File: src/rtl/irq_pending_ctrl_pkg.sv
// Shared constants, FSM state type and helpers
// for the interrupt pending/presentation controller.
package irq_pending_ctrl_pkg;

   localparam int NUM_SRC = 8;
   localparam int ID_W    = 3;

   typedef enum logic {
      IDLE    = 1'b0,
      PRESENT = 1'b1
   } state_t;

   // Decode a source index into its one-hot bit.
   function automatic logic [NUM_SRC-1:0] id_onehot(
      input logic [ID_W-1:0] id
   );
      id_onehot     = '0;
      id_onehot[id] = 1'b1;
   endfunction

endpackage

File: src/rtl/irq_pending_ctrl_prio_enc8.sv
// 8-input priority encoder, bit 7 highest.
// Purely combinational; any=0 means idx is don't-care (0).
module prio_enc8
   import irq_pending_ctrl_pkg::*;
(
   input  logic [7:0]      in_vec,
   output logic [ID_W-1:0] idx,
   output logic            any
);

   // Scan upward so the highest set bit is the last one written.
   always_comb begin
      idx = '0;
      for (int i = 0; i < 8; i++) begin
         if (in_vec[i]) begin
            idx = ID_W'(i);
         end
      end
      any = |in_vec;
   end

endmodule

File: src/rtl/irq_pending_ctrl.sv
// Edge-detecting interrupt pending register with a
// single-grant valid/ready presentation FSM.
module irq_pending_ctrl #(
   parameter int NUM_SRC = irq_pending_ctrl_pkg::NUM_SRC
) (
   input  logic                             clk,
   input  logic                             rst,
   input  logic [NUM_SRC-1:0]               req,
   input  logic [NUM_SRC-1:0]               mask,
   input  logic                             en,
   input  logic                             ovf_clr,
   input  logic                             irq_ready,
   output logic                             irq_valid,
   output logic [irq_pending_ctrl_pkg::ID_W-1:0] irq_id,
   output logic [NUM_SRC-1:0]               pending,
   output logic                             overflow
);

   import irq_pending_ctrl_pkg::*;

   logic [NUM_SRC-1:0] req_d;
   logic [NUM_SRC-1:0] rise;
   logic [NUM_SRC-1:0] clr;
   logic [NUM_SRC-1:0] eligible;
   logic [NUM_SRC-1:0] pending_nx;
   logic               ovf_set;
   logic               ovf_nx;
   logic               sel_any;
   logic [ID_W-1:0]    sel_id;
   logic [ID_W-1:0]    id_nx;
   state_t             state;
   state_t             state_nx;

   assign irq_valid = (state == PRESENT);
   assign rise      = req & ~req_d;
   assign clr       = (irq_valid && irq_ready) ? id_onehot(irq_id) : '0;
   assign eligible  = pending & ~mask;

   prio_enc8 u_prio (
      .in_vec (eligible),
      .idx    (sel_id),
      .any    (sel_any)
   );

   // Pending and overflow update: a rise always wins over a clear,
   // and only a rise onto a still-pending bit counts as overflow.
   always_comb begin
      pending_nx = (pending & ~clr) | rise;
      ovf_set    = |(rise & pending & ~clr);
      ovf_nx     = ovf_set | (overflow & ~ovf_clr);
   end

   // Grant FSM: latch the winner once, hold it until accepted.
   always_comb begin
      state_nx = state;
      id_nx    = irq_id;
      unique case (state)
         IDLE: begin
            if (en && sel_any) begin
               state_nx = PRESENT;
               id_nx    = sel_id;
            end
         end
         PRESENT: begin
            if (irq_ready) begin
               state_nx = IDLE;
            end
         end
         default: state_nx = IDLE;
      endcase
   end

   // All controller state in one register process.
   always_ff @(posedge clk or posedge rst) begin
      if (rst) begin
         req_d    <= '0;
         pending  <= '0;
         overflow <= 1'b0;
         irq_id   <= '0;
         state    <= IDLE;
      end else begin
         req_d    <= req;
         pending  <= pending_nx;
         overflow <= ovf_nx;
         irq_id   <= id_nx;
         state    <= state_nx;
      end
   end

endmodule

File: config.mk
export PLATFORM = ihp-sg13g2
export DESIGN_NAME = irq_pending_ctrl
export DESIGN_NICKNAME = d
export VERILOG_FILES = /design/src/rtl/irq_pending_ctrl_pkg.sv /design/src/rtl/irq_pending_ctrl_prio_enc8.sv /design/src/rtl/irq_pending_ctrl.sv
export SDC_FILE = /design/constraint.sdc
export NUM_CORES = 1
export LEC_CHECK = 0
export ABC_AREA = 1
export BUFFER_PORTS_ARGS = -buffer_cell sg13g2_buf_2
export CAP_MARGIN = 10
export CORE_AREA = 24 24 87 90
export CTS_BUF_LIST = sg13g2_buf_4 sg13g2_buf_8 sg13g2_buf_16
export CTS_CLUSTER_DIAMETER = 200
export DETAILED_ROUTE_END_ITERATION = 12
export DIE_AREA = 0 0 111 114
export PLACE_DENSITY = 0.74
export SLEW_MARGIN = 20
export SYNTH_ARGS = -nofsm -noshare
export SYNTH_HDL_FRONTEND = slang
export SYNTH_SLANG_ARGS = --single-unit
export TNS_END_PERCENT = 10
File: constraint.sdc
create_clock -name clk -period 0.9 [get_ports clk]
set_input_delay 0.135 -clock clk [delete_from_list [all_inputs] [get_ports clk]]
set_output_delay 0.135 -clock clk [all_outputs]
set_load 0.03 [all_outputs]
==> metrics.sh, run 1 <==
SLOWEST_STAGE='sg13g2_dfrbpq_2'
COUNT_OF_WARNINGS_EMITTED_BY_YOSYS=1
STDCELL_AREA_MM2=0.002299
HOLD_CLASS='in -> reg'
PINS_OVER_THEIR_FANOUT_LIMIT=0
SEQ_CELLS_POST_SYNTH=21
FINAL_NUMBER_OF_HOLD_VIOLATING_ENDPOINTS=0
FLOORPLAN.DIE_AREA_MM2=0.01265
TIMING.CLOCK.SKEW_NS=0.003899
IO_PINS=34
WORST_SLACK_NS=0.03007
CTS-BUFFERS-INSERTED=5
STD_CELL_ROWS=16
SYN-NUM-NETS=141
RUN_STATUS='complete, no violations'
SETUP-VIOLATIONS-FINAL=0
YOSYSSEQAREASHARE_PCT=56.59
START_KIND='flip-flop'
DETAIL_ROUTE.FIRST_PASS.ITERATIONS=4
REMAINING_DRC_ERRORS=0
PLACE_WS_NS=0.02819
CTSHTREEMAXLEVEL=2
TIMING.FINAL.MAX_SLEW_VIOLATIONS=0
TOTAL_SETUP_BUFFERS_INSERTED_AFTER_CTS=0
CORE_AREA_MM2=0.003803
TIMING_WORST_SLEW_PIN_VALUE_NS=0.2487
RSZ0062_AT_GRT='yes'
CLOCK_TREE_ROOT_BUFFER_CELL='sg13g2_buf_4'
TIMING.HOLD.WS_NS=0.03870
CTS_RESIZED=0
CRITICAL_PATH_REQUIRED_NS=0.96
ANTENNA-DIODE-COUNT=0
MAX-SLEW-MARGIN-REL_PCT=90.08
CRITPATHARRIVALTIME_NS=0.93
FILLERINSTANCES=203
PLACEDCELLCOUNT=156
HOLD_PATH_DEPTH=1
PERIOD_MINUS_SLACK_NS=0.8699
FINAL_CELL_COUNT_NO_FILL=164
CRITICAL-PATH-MAX-STAGE-DELAY_NS=0.20
LEAKAGEPOWER_nW=110.0
CTS.SINKS=21
WELL_TAP_COUNT=0
REG2REGPATHDEPTH=7
FIRST_GLOBAL_VIAS=834
POWERDENSITY_mW_PER_MM2=1018
METAL4ROUTEDLENGTH_UM=56
GROUTE.USAGE.OVERALL_PCT=4.150
DRT-WIRELENGTH-PER-CELL_UM=21.53
FINAL_ANTENNA_NET_COUNT=0
MAXIMUM_CAPACITANCE_VIOLATIONS=0
DRIVE_ABOVE_1_SHARE_PCT=39.63
GRT_FIRST_PASS_WIRELENGTH_UM=5436
DIE_W_UM=111
DR_TOTAL_VIAS=804
WORST_SETUP_PATH_END_KIND='flip-flop'
TRITONCTS='built'
FIN_CRIT_SH_PCT=96.66
SYN-MEAN-INSTANCE-AREA_UM2=15.15
AREA.GROWTH.SYNTH_TO_FINAL_PCT=26.45
TIMING.CRITICAL_PATH.CELLS='nand2_2 > nor2_2 > a21oi_2 > nand2_1 > nand2_1 > nor2_2 > nand3_1'
VIAS_PER_CELL=4.902
FIN_NETS=184
INITIAL_UTILIZATION_PCT=47.81
GP_CONGESTION=0.5225
HPWLAFTERDP_UM=3026
SYN_INST=120
WORSTSKEWPAIRLATENCY_NS=0.19
GRT_START_MAX_NET_PINS=9
GLOBALROUTEOVERFLOWTOTAL=0
DRT-TOTAL-WL_UM=3531
SYNTH.CELL_AREA_MM2=0.001818
MAX-CLOCK-PATH-BUFFERS=2
DETAILROUTE.WIRELENGTH.METAL3_UM=1426
PLACEDINSTANCEAREA_MM2=0.002166
HOLDBUFCOUNTCTS=0
SYNTHDISTINCTLIBCELLS=15
WORSTPATHMAXFANOUT=4
CRITICALPATHCATEGORY='reg -> reg'
DIE_HEIGHT_UM=114
PATH_CLK_SLEW_NS=0.04
FINALCOREUTILIZATION_PCT=60.45
ANTENNA_FOUND_INITIAL=0
PORT_BUFFERS=33
DRT_ITER0_MARKERS=56
IR_WORST_VDD_mV=12.26
FMAX_ACHIEVED_GHz=1.150
METAL2WIRELENGTH_UM=2048
## critical path, delay by kind of cell, from the launching register on
family	cells	cell delay (ns)
compound gates	1	0.09
flops	1	0.20
simple gates	6	0.45
## flip-flops by register name, summed over array words and instances, names as in the netlist
name       flops
pending        8
overflow       1
irq_id         3
req_d          8
irq_valid      1
## Yosys cell counts
cell type | number | area [µm²]
sg13g2_nor2b_1 | 7 | 63.50
sg13g2_nand3_1 | 2 | 18.14
sg13g2_nand2b_1 | 8 | 72.58
sg13g2_nor2_2 | 2 | 21.77
sg13g2_or2_1 | 6 | 54.43
sg13g2_nand2_2 | 5 | 54.43
sg13g2_a21oi_1 | 7 | 63.50
sg13g2_o21ai_1 | 5 | 45.36
sg13g2_nand2_1 | 28 | 203.2
sg13g2_dfrbpq_1 | 21 | 1029
sg13g2_nor2b_2 | 1 | 12.70
sg13g2_nor2_1 | 8 | 58.06
sg13g2_inv_1 | 17 | 92.53
sg13g2_buf_4 | 1 | 14.52
sg13g2_inv_2 | 2 | 14.52
## through the flow
| stage | TNS, ns | power [W] |
|---|---|---|
| final | 0 | 0.002340 |
| after floorplan | 0 | 0.001720 |
| after global routing | -0.1468 | 0.002459 |
| after CTS | 0 | 0.002319 |
| after global placement | 0 | 0.001890 |
| after detailed placement | 0 | 0.001903 |
## final cells by class
cell class	count	area, µm²	share of cell area, %
sequential	21	1041	45.30
inverter	19	107.1	4.657
multi-input combinational	79	698.5	30.39
clock inverter	3	16.33	0.7103
timing repair buffer	37	362.9	15.79
clock buffer	5	72.58	3.157
## metal layers
metal / vias to the layer above / GRT usage [%] / part of all wire [%]
Metal5: - / 0 / 0
Metal3: 15 / 5.996 / 40
Metal2: 328 / 11.34 / 58
Metal4: 0 / 0 / 1.6
Metal1: 461 / - / -
## logic make-up after synthesis
| kind of cell | synth area share (%) |
|---|---|
| AND/OR/NAND/NOR | 30.74 |
| flip-flops | 56.59 |
| AO/OA/AOI/OAI | 5.988 |
| buffers and inverters | 6.687 |
## where the power goes
part | switching [W] | internal, W
clock network | 0.000204 | 0.000214
registers | 0.0000613 | 0.00136
logic | 0.000298 | 0.000197
## worst paths after layout
| path | startpoint | endpoint | slack [ns] |
|---|---|---|---|
| worst min-delay path | req[7] | req_d[7] | 0.04 |
| max in group asynchronous | rst | overflow | 0.42 |
| worst max register to register | irq_valid | overflow | 0.03 |
| min in group asynchronous | rst | pending[4] | 0.36 |
| worst max-delay path | irq_valid | overflow | 0.03 |
| worst min register to register | req_d[0] | pending[0] | 0.32 |
## cell usage in the layout, fill, tap and decap left out, types with 4 or more instances in the layout
cell / n
sg13g2_a21oi_1: 4
sg13g2_buf_4: 5
sg13g2_inv_1: 20
sg13g2_nand2_2: 7
sg13g2_nor2_1: 6
sg13g2_dfrbpq_1: 14
sg13g2_dfrbpq_2: 7
sg13g2_nand2_1: 26
sg13g2_buf_2: 34
sg13g2_nand2b_1: 8
sg13g2_nor2b_1: 7
sg13g2_nor2_2: 4
sg13g2_or2_1: 6
sg13g2_o21ai_1: 5
No activity file was read; power rests on OpenSTA's default activity.
==> run 2: changes to the inputs <==
--- a/config.mk
+++ b/config.mk
@@ -9,7 +9,7 @@
 export BUFFER_PORTS_ARGS = -buffer_cell sg13g2_buf_2
 export CAP_MARGIN = 10
 export CORE_AREA = 24 24 87 90
-export CTS_BUF_LIST = sg13g2_buf_4 sg13g2_buf_8 sg13g2_buf_16
+export CTS_BUF_LIST = sg13g2_buf_8
 export CTS_CLUSTER_DIAMETER = 200
 export DETAILED_ROUTE_END_ITERATION = 12
 export DIE_AREA = 0 0 111 114
==> run 2 against run 1 <==
Final area up 2.0%. Sequential power about the same. Total power up 10%. Utilization up 1.2 points. Sequential share of layout area down 1.0 points. Routed wire length up 2.8%. Maximum frequency up 0.31%. Register-to-register slack about the same.
==> metrics.sh, run 2 (synthesis results as in run 1) <==
DETAIL_ROUTE.FIRST_PASS.ITERATIONS=4
HOLD_CLASS='in -> reg'
PORT_BUFFERS=33
GRT_START_MAX_NET_PINS=9
TIMING.CLOCK.SKEW_NS=0.001807
CRITICAL-PATH-MAX-STAGE-DELAY_NS=0.19
DRT-WIRELENGTH-PER-CELL_UM=22.13
CLOCK_TREE_ROOT_BUFFER_CELL='sg13g2_buf_8'
IR_WORST_VDD_mV=14.38
WORST_SLACK_NS=0.03276
FLOORPLAN.DIE_AREA_MM2=0.01265
DRT-TOTAL-WL_UM=3629
GROUTE.USAGE.OVERALL_PCT=4.191
MAXIMUM_CAPACITANCE_VIOLATIONS=0
FIN_CRIT_SH_PCT=96.36
LEAKAGEPOWER_nW=107.9
DRIVE_ABOVE_1_SHARE_PCT=38.41
FINAL_ANTENNA_NET_COUNT=0
CTS-BUFFERS-INSERTED=5
POWER_FRAC_COMB_PCT=19.2
SETUP-VIOLATIONS-FINAL=0
TIMING.HOLD.WS_NS=0.08930
FIN_NETS=184
RUN_STATUS='complete, no violations'
FINAL_NUMBER_OF_HOLD_VIOLATING_ENDPOINTS=0
FILLERINSTANCES=204
SEQ_POWER_SHARE_PCT=55.5
MAX-CLOCK-PATH-BUFFERS=2
CLOCK_POWER_SHARE_PCT=25.3
DR_TOTAL_VIAS=815
TIMING.CRITICAL_PATH.CELLS='nand2_2 > nor2_2 > a21oi_1 > nand2_1 > nand2_1 > nor2_1 > nand3_1'
LAYOUT.CELLS.MOST_COMMON_LIST='sg13g2_buf_2 (33), sg13g2_nand2_1 (24), sg13g2_inv_1 (20), sg13g2_dfrbpq_1 (16), sg13g2_nand2_2 (9)'
SLOWEST_STAGE='sg13g2_dfrbpq_2'
NET_LOAD_SWITCHING_POWER_W=0.0005958
DIE_HEIGHT_UM=114
FMAX_ACHIEVED_GHz=1.153
DIE_W_UM=111
P_INT_W=0.001984
REG2REGPATHDEPTH=7
IO_PINS=34
CRITPATHARRIVALTIME_NS=0.88
POWERDENSITY_mW_PER_MM2=1101
WORST_FLOP_TO_FLOP_PATH_STARTPOINT='irq_valid'
REMAINING_DRC_ERRORS=0
GP_CONGESTION=0.5225
ANTENNA-DIODE-COUNT=0
HOLD_START='req[5]'
TRITONCTS='built'
TIMING.FINAL.MAX_SLEW_VIOLATIONS=0
REG_TOP3='pending: 8 flops, req_d: 8 flops, irq_id: 3 flops'
P_SW_SHARE_PCT=23.10
WELL_TAP_COUNT=0
MAX-SLEW-MARGIN-REL_PCT=89.97
PATH_CLK_SLEW_NS=0.03
PLACEDCELLCOUNT=156
DRT_ITER0_MARKERS=59
PINS_OVER_THEIR_FANOUT_LIMIT=0
RSZ0062_AT_GRT='yes'
WORST_SETUP_PATH_END_KIND='flip-flop'
HOLD_PATH_DEPTH=1
CPMOSTUSEDCELL='sg13g2_nand2_1'
GRT_FIRST_PASS_WIRELENGTH_UM=5493
STD_CELL_ROWS=16
GLOBALROUTEOVERFLOWTOTAL=0
SETUP.REG_TO_REG.WORST_SLACK_NS=0.03
AREA.GROWTH.SYNTH_TO_FINAL_PCT=28.94
START_KIND='flip-flop'
PERIOD_MINUS_SLACK_NS=0.8672
HPWLAFTERDP_UM=3026
FINAL_CELL_COUNT_NO_FILL=164
WORSTSKEWPAIRLATENCY_NS=0.14
TOTAL_SETUP_BUFFERS_INSERTED_AFTER_CTS=0
REG2REG_CAPTURE_POINT='overflow'
INITIAL_UTILIZATION_PCT=47.81
CRITICAL-PATH-TOP-DELAY-FAMILY='simple AND/OR/NAND/NOR gates'
HOLD_END='req_d[5]'
CORE_AREA_MM2=0.003803
FIRST_GLOBAL_VIAS=842
CRITICALPATHCATEGORY='reg -> reg'
FINAL.SETUP.TNS_NS=0
CRITICAL_PATH_REQUIRED_NS=0.91
ANTENNA_FOUND_INITIAL=0
CTS.SINKS=21
LAYOUT.CELLS.MOST_COMMON='sg13g2_buf_2'
WORST-PATH-BUF-INV=0
PLACE_WS_NS=0.02819
CTSHTREEMAXLEVEL=2
VIAS_PER_CELL=4.970
TIMING_WORST_SLEW_PIN_VALUE_NS=0.2515
WORSTPATHMAXFANOUT=4
==> run 2: changes by cell type in the layout (fill, tap and decap cells not counted), moves of 2 or more <==
cell	change
sg13g2_dfrbpq_1	+2
sg13g2_buf_4	-4
sg13g2_dfrbpq_2	-2
sg13g2_nand2_1	-2
sg13g2_nand2_2	+2
sg13g2_buf_8	+5
==> run 2: power by group through the flow <==
| stage | combinational (W) | sequential, W | clock, W |
|---|---|---|---|
| 2_1_floorplan | 0.000216 | 0.00150 | 0 |
| 3_3_place_gp | 0.000471 | 0.00142 | 0 |
| 3_5_place_dp | 0.000481 | 0.00142 | 0 |
| 4_1_cts | 0.000483 | 0.00141 | 0.000664 |
| 5_1_grt | 0.000551 | 0.00144 | 0.000711 |
| 6_report | 0.000496 | 0.00143 | 0.000653 |
==> run 2: per-layer routing <==
metal,up-vias,routed length [µm],GRT usage (%)
Metal5,-,0,0
Metal4,0,31,0
Metal3,10,1436,6.081
Metal2,343,2160,11.42
Metal1,462,-,-
==> run 2: worst max path at each step <==
| stage | start | to | slack [ns] | cells after the start |
|---|---|---|---|---|
| after floorplan | irq_id[0] | overflow | 0.03 | 6 |
| after global placement | irq_id[0] | overflow | 0.02 | 6 |
| after detailed placement | mask[6] | irq_id[0] | 0.03 | 10 |
| after CTS | irq_id[0] | overflow | 0.02 | 6 |
| after global routing | irq_valid | overflow | -0.05 | 7 |
| final | irq_valid | overflow | 0.03 | 7 |
==> run 2: repair_timing <==
item	CTS	global route
setup endpoints to repair	0	4
hold buffers	0	0
hold endpoints to repair	0	0
resized for setup	0	13
==> run 2: area by class of cell <==
class                           count  area, µm²  area share, %
Multi-Input combinational cell     79      696.7          29.72
Sequential cell                    21       1038          44.27
Clock inverter                      3      16.33         0.6966
Inverter                           19      107.1          4.567
Timing Repair Buffer               37      368.3          15.71
Clock buffer                        5      117.9          5.031
==> run 2: through the flow <==
| step | util, % | total power (W) | cell area (µm²) |
|---|---|---|---|
| finish | 61.64 | 0.002580 | 2344 |
| global route | 61.64 | 0.002704 | 2344 |
| global placement | 56.97 | 0.001890 | 2166 |
| detailed placement | 56.97 | 0.001903 | 2166 |
| CTS | 60.50 | 0.002562 | 2301 |
| floorplan | - | 0.001720 | 1818 |
==> run 3: changes to the inputs <==
--- a/config.mk
+++ b/config.mk
@@ -17,5 +17,6 @@
 export SLEW_MARGIN = 20
 export SYNTH_ARGS = -nofsm -noshare
 export SYNTH_HDL_FRONTEND = slang
+export SYNTH_HIERARCHICAL = 1
 export SYNTH_SLANG_ARGS = --single-unit
 export TNS_END_PERCENT = 10
==> run 3 against run 2 <==
First-iteration DRC count is 20% lower. The run now ends with negative setup slack unresolved. Largest cell class unchanged. Sequential power hardly changed. Worst hold slack worse by 0.0030 ns.
==> metrics.sh, run 3 <==
DR_TOTAL_VIAS=880
CRITICAL-PATH-MAX-STAGE-DELAY_NS=0.18
SYNTH_FLOP_CELL='sg13g2_dfrbpq_1'
SYN-MEAN-INSTANCE-AREA_UM2=16.38
CRITICAL-PATH-TOP-DELAY-FAMILY='simple AND/OR/NAND/NOR gates'
COUNT_OF_WARNINGS_EMITTED_BY_YOSYS=4
CTS.SINKS=21
REG_TOP3='pending: 8 flops, req_d: 8 flops, irq_id: 3 flops'
VIAS_PER_CELL=5.000
CTS-BUFFERS-INSERTED=5
DRT-WIRELENGTH-PER-CELL_UM=21.86
IO_PINS=34
LAYOUT.CELLS.MOST_COMMON_LIST='sg13g2_buf_2 (35), sg13g2_buf_1 (23), sg13g2_nand2_1 (14), sg13g2_inv_1 (13), sg13g2_dfrbpq_1 (12)'
WORST_FLOP_TO_FLOP_PATH_STARTPOINT='pending[6]'
REG2REGPATHDEPTH=8
DIE_HEIGHT_UM=114
DRT_ITER0_MARKERS=47
DRT-TOTAL-WL_UM=3847
DIE_W_UM=111
GRT_FIRST_PASS_WIRELENGTH_UM=6040
MAX-SLEW-MARGIN-REL_PCT=92.77
LAYOUT.CELLS.MOST_COMMON='sg13g2_buf_2'
SYNTH.TOP_CELL.AREA_SHARE_PCT=57.10
YS_TOP_CELLS_BY_AREA='sg13g2_dfrbpq_1 (57%), sg13g2_nor2b_1 (7.0%), sg13g2_nand2_1 (6.4%)'
HOLD_CLASS='in -> reg'
STD_CELL_ROWS=16
CRITPATHARRIVALTIME_NS=0.93
PORT_BUFFERS=33
CORE_AREA_MM2=0.003803
HPWLAFTERDP_UM=3192
IR_WORST_VDD_mV=7.251
RSZ0062_AT_GRT='yes'
FINAL_ANTENNA_NET_COUNT=0
METAL2WIRELENGTH_UM=2236
FIN_NETS=196
SLOWEST_STAGE='sg13g2_dfrbpq_2'
GRT_START_MAX_NET_PINS=7
INITIAL_UTILIZATION_PCT=47.38
WORST_SLACK_NS=-0.02638
ANTENNA_FOUND_INITIAL=0
AREA.GROWTH.SYNTH_TO_FINAL_PCT=38.17
MOST_FREQUENT_CELL_AFTER_SYNTHESIS='sg13g2_dfrbpq_1'
FLOORPLAN.DIE_AREA_MM2=0.01265
TIMING.CRITICAL_PATH.CELLS='nor2b_2 > nor2_2 > nand2_2 > nand2b_1 > nand3_1 > buf_2 > buf_1 > o21ai_1'
WORST_SETUP_PATH_END_KIND='flip-flop'
HOLDBUFCOUNTCTS=0
FMAX_ACHIEVED_GHz=1.079
ANTENNA-DIODE-COUNT=0
PLACE_WS_NS=-0.04088
REMAINING_DRC_ERRORS=0
WELL_TAP_COUNT=0
TIMING.CLOCK.SKEW_NS=0.001047
TIMING.HOLD.WS_NS=0.08628
SEQ_CELLS_POST_SYNTH=21
MAXIMUM_CAPACITANCE_VIOLATIONS=0
DETAIL_ROUTE.FIRST_PASS.ITERATIONS=4
PINS_OVER_THEIR_FANOUT_LIMIT=0
FINAL_NUMBER_OF_HOLD_VIOLATING_ENDPOINTS=0
WORSTSKEWPAIRLATENCY_NS=0.14
HOLD_START='req[6]'
YOSYS-TOP-CELLS-COUNT='sg13g2_dfrbpq_1 (21), sg13g2_nand2_1 (16), sg13g2_nor2b_1 (14)'
FIN_CRIT_SH_PCT=102.9
FIRST_GLOBAL_VIAS=931
CTSHTREEMAXLEVEL=2
FILLERINSTANCES=193
YOSYSSEQAREASHARE_PCT=57.10
MAX-CLOCK-PATH-BUFFERS=2
LEAKAGEPOWER_nW=100.1
SETUP.REG_TO_REG.WORST_SLACK_NS=-0.03
PERIOD_MINUS_SLACK_NS=0.9264
DETAILROUTE.WIRELENGTH.METAL3_UM=1549
CRITICAL_PATH_REQUIRED_NS=0.91
POWERDENSITY_mW_PER_MM2=1072
TRITONCTS='built'
CLOCK_TREE_ROOT_BUFFER_CELL='sg13g2_buf_8'
SYN_INST=110
HOLD_PATH_DEPTH=1
SYNTHDISTINCTLIBCELLS=17
GROUTE.USAGE.OVERALL_PCT=4.544
RUN_STATUS='finished, violations left'
START_KIND='flip-flop'
PATH_CLK_SLEW_NS=0.03
DRIVE_ABOVE_1_SHARE_PCT=42.61
TIMING_WORST_SLEW_PIN_VALUE_NS=0.1812
CRITICALPATHCATEGORY='reg -> reg'
WORST-PATH-BUF-INV=2
METAL4ROUTEDLENGTH_UM=61
HOLD_END='req_d[6]'
WORSTPATHMAXFANOUT=3
VIOLATIONS='negative setup slack'
POST-SYNTH-TOP-AREA-CELL='sg13g2_dfrbpq_1'
SETUP-VIOLATIONS-FINAL=3
GP_CONGESTION=0.4924
TIMING.FINAL.MAX_SLEW_VIOLATIONS=0
REG2REG_CAPTURE_POINT='irq_valid'
SYNTH.CELL_AREA_MM2=0.001802
GLOBALROUTEOVERFLOWTOTAL=0
SYN-NUM-NETS=131
FINAL.SETUP.TNS_NS=-0.05474
-- run 3: changes by cell type after synthesis, sizes merged --
cell / previous run / this run
nand3: 2 / 7
a21oi: 7 / 3
nor4: 0 / 1
nor2b: 8 / 15
nor2: 10 / 12
nand2b: 8 / 6
a21o: 0 / 5
buf: 1 / 0
nand2: 33 / 24
mux2: 0 / 1
o21ai: 5 / 2
or2: 6 / 1
inv: 19 / 12
-- run 3: worst max path at each step --
stage	from	endpoint	slack [ns]	depth (start not counted)
floorplan	pending[7]	irq_id[0]	-0.06	6
global placement	pending[5]	irq_id[1]	0.003	8
detailed placement	pending[5]	irq_id[1]	-0.04	8
CTS	pending[6]	irq_valid	-0.002	8
global route	irq_valid	overflow	-0.07	8
finish	pending[6]	irq_valid	-0.03	8
-- run 3: layout make-up --
| class | instances | area, µm² | share of cell area, % |
|---|---|---|---|
| Clock inverter | 3 | 16.33 | 0.6560 |
| Inverter | 12 | 68.95 | 2.770 |
| Sequential cell | 21 | 1045 | 41.98 |
| Multi-Input combinational cell | 77 | 756.6 | 30.39 |
| Clock buffer | 5 | 117.9 | 4.738 |
| Timing Repair Buffer | 58 | 484.4 | 19.46 |
-- run 3: stage by stage --
stage | instances | total power [W] | util (%) | area, µm²
2_1_floorplan | 110 | 0.001754 | - | 1840
3_3_place_gp | 164 | 0.001971 | 60.31 | 2293
3_5_place_dp | 164 | 0.001987 | 60.31 | 2293
4_1_cts | 174 | 0.002666 | 64.69 | 2460
5_1_grt | 176 | 0.002798 | 65.46 | 2489
6_report | 176 | 0.002669 | 65.46 | 2489
-- run 3: cells by family after synthesis --
kind of cell | count (synthesis) | synth area share, %
AOI/OAI and AO/OA | 10 | 6.042
buffers and inverters | 12 | 3.726
DFF | 21 | 57.10
muxes | 1 | 1.007
and+or+nand+nor | 66 | 32.12
-- run 3: per-layer routing --
| metal | share of wire, % | global-route usage (%) | vias to the layer above |
|---|---|---|---|
| Metal1 | - | - | 491 |
| Metal2 | 58 | 12.53 | 375 |
| Metal3 | 40 | 6.479 | 14 |
| Metal4 | 1.6 | 0 | 0 |
| Metal5 | 0 | 0 | - |
-- run 3: timing repair --
action,4_1_cts,5_1_grt
gates cloned,0,0
setup endpoints to repair,5,5
pin swaps,1,1
resized for setup,4,5
setup buffers,2,2
-- run 3: where the power goes --
group,internal (W),switching (W)
sequential,0.00136,0.0000505
clock,0.000419,0.000243
combinational,0.000266,0.000325
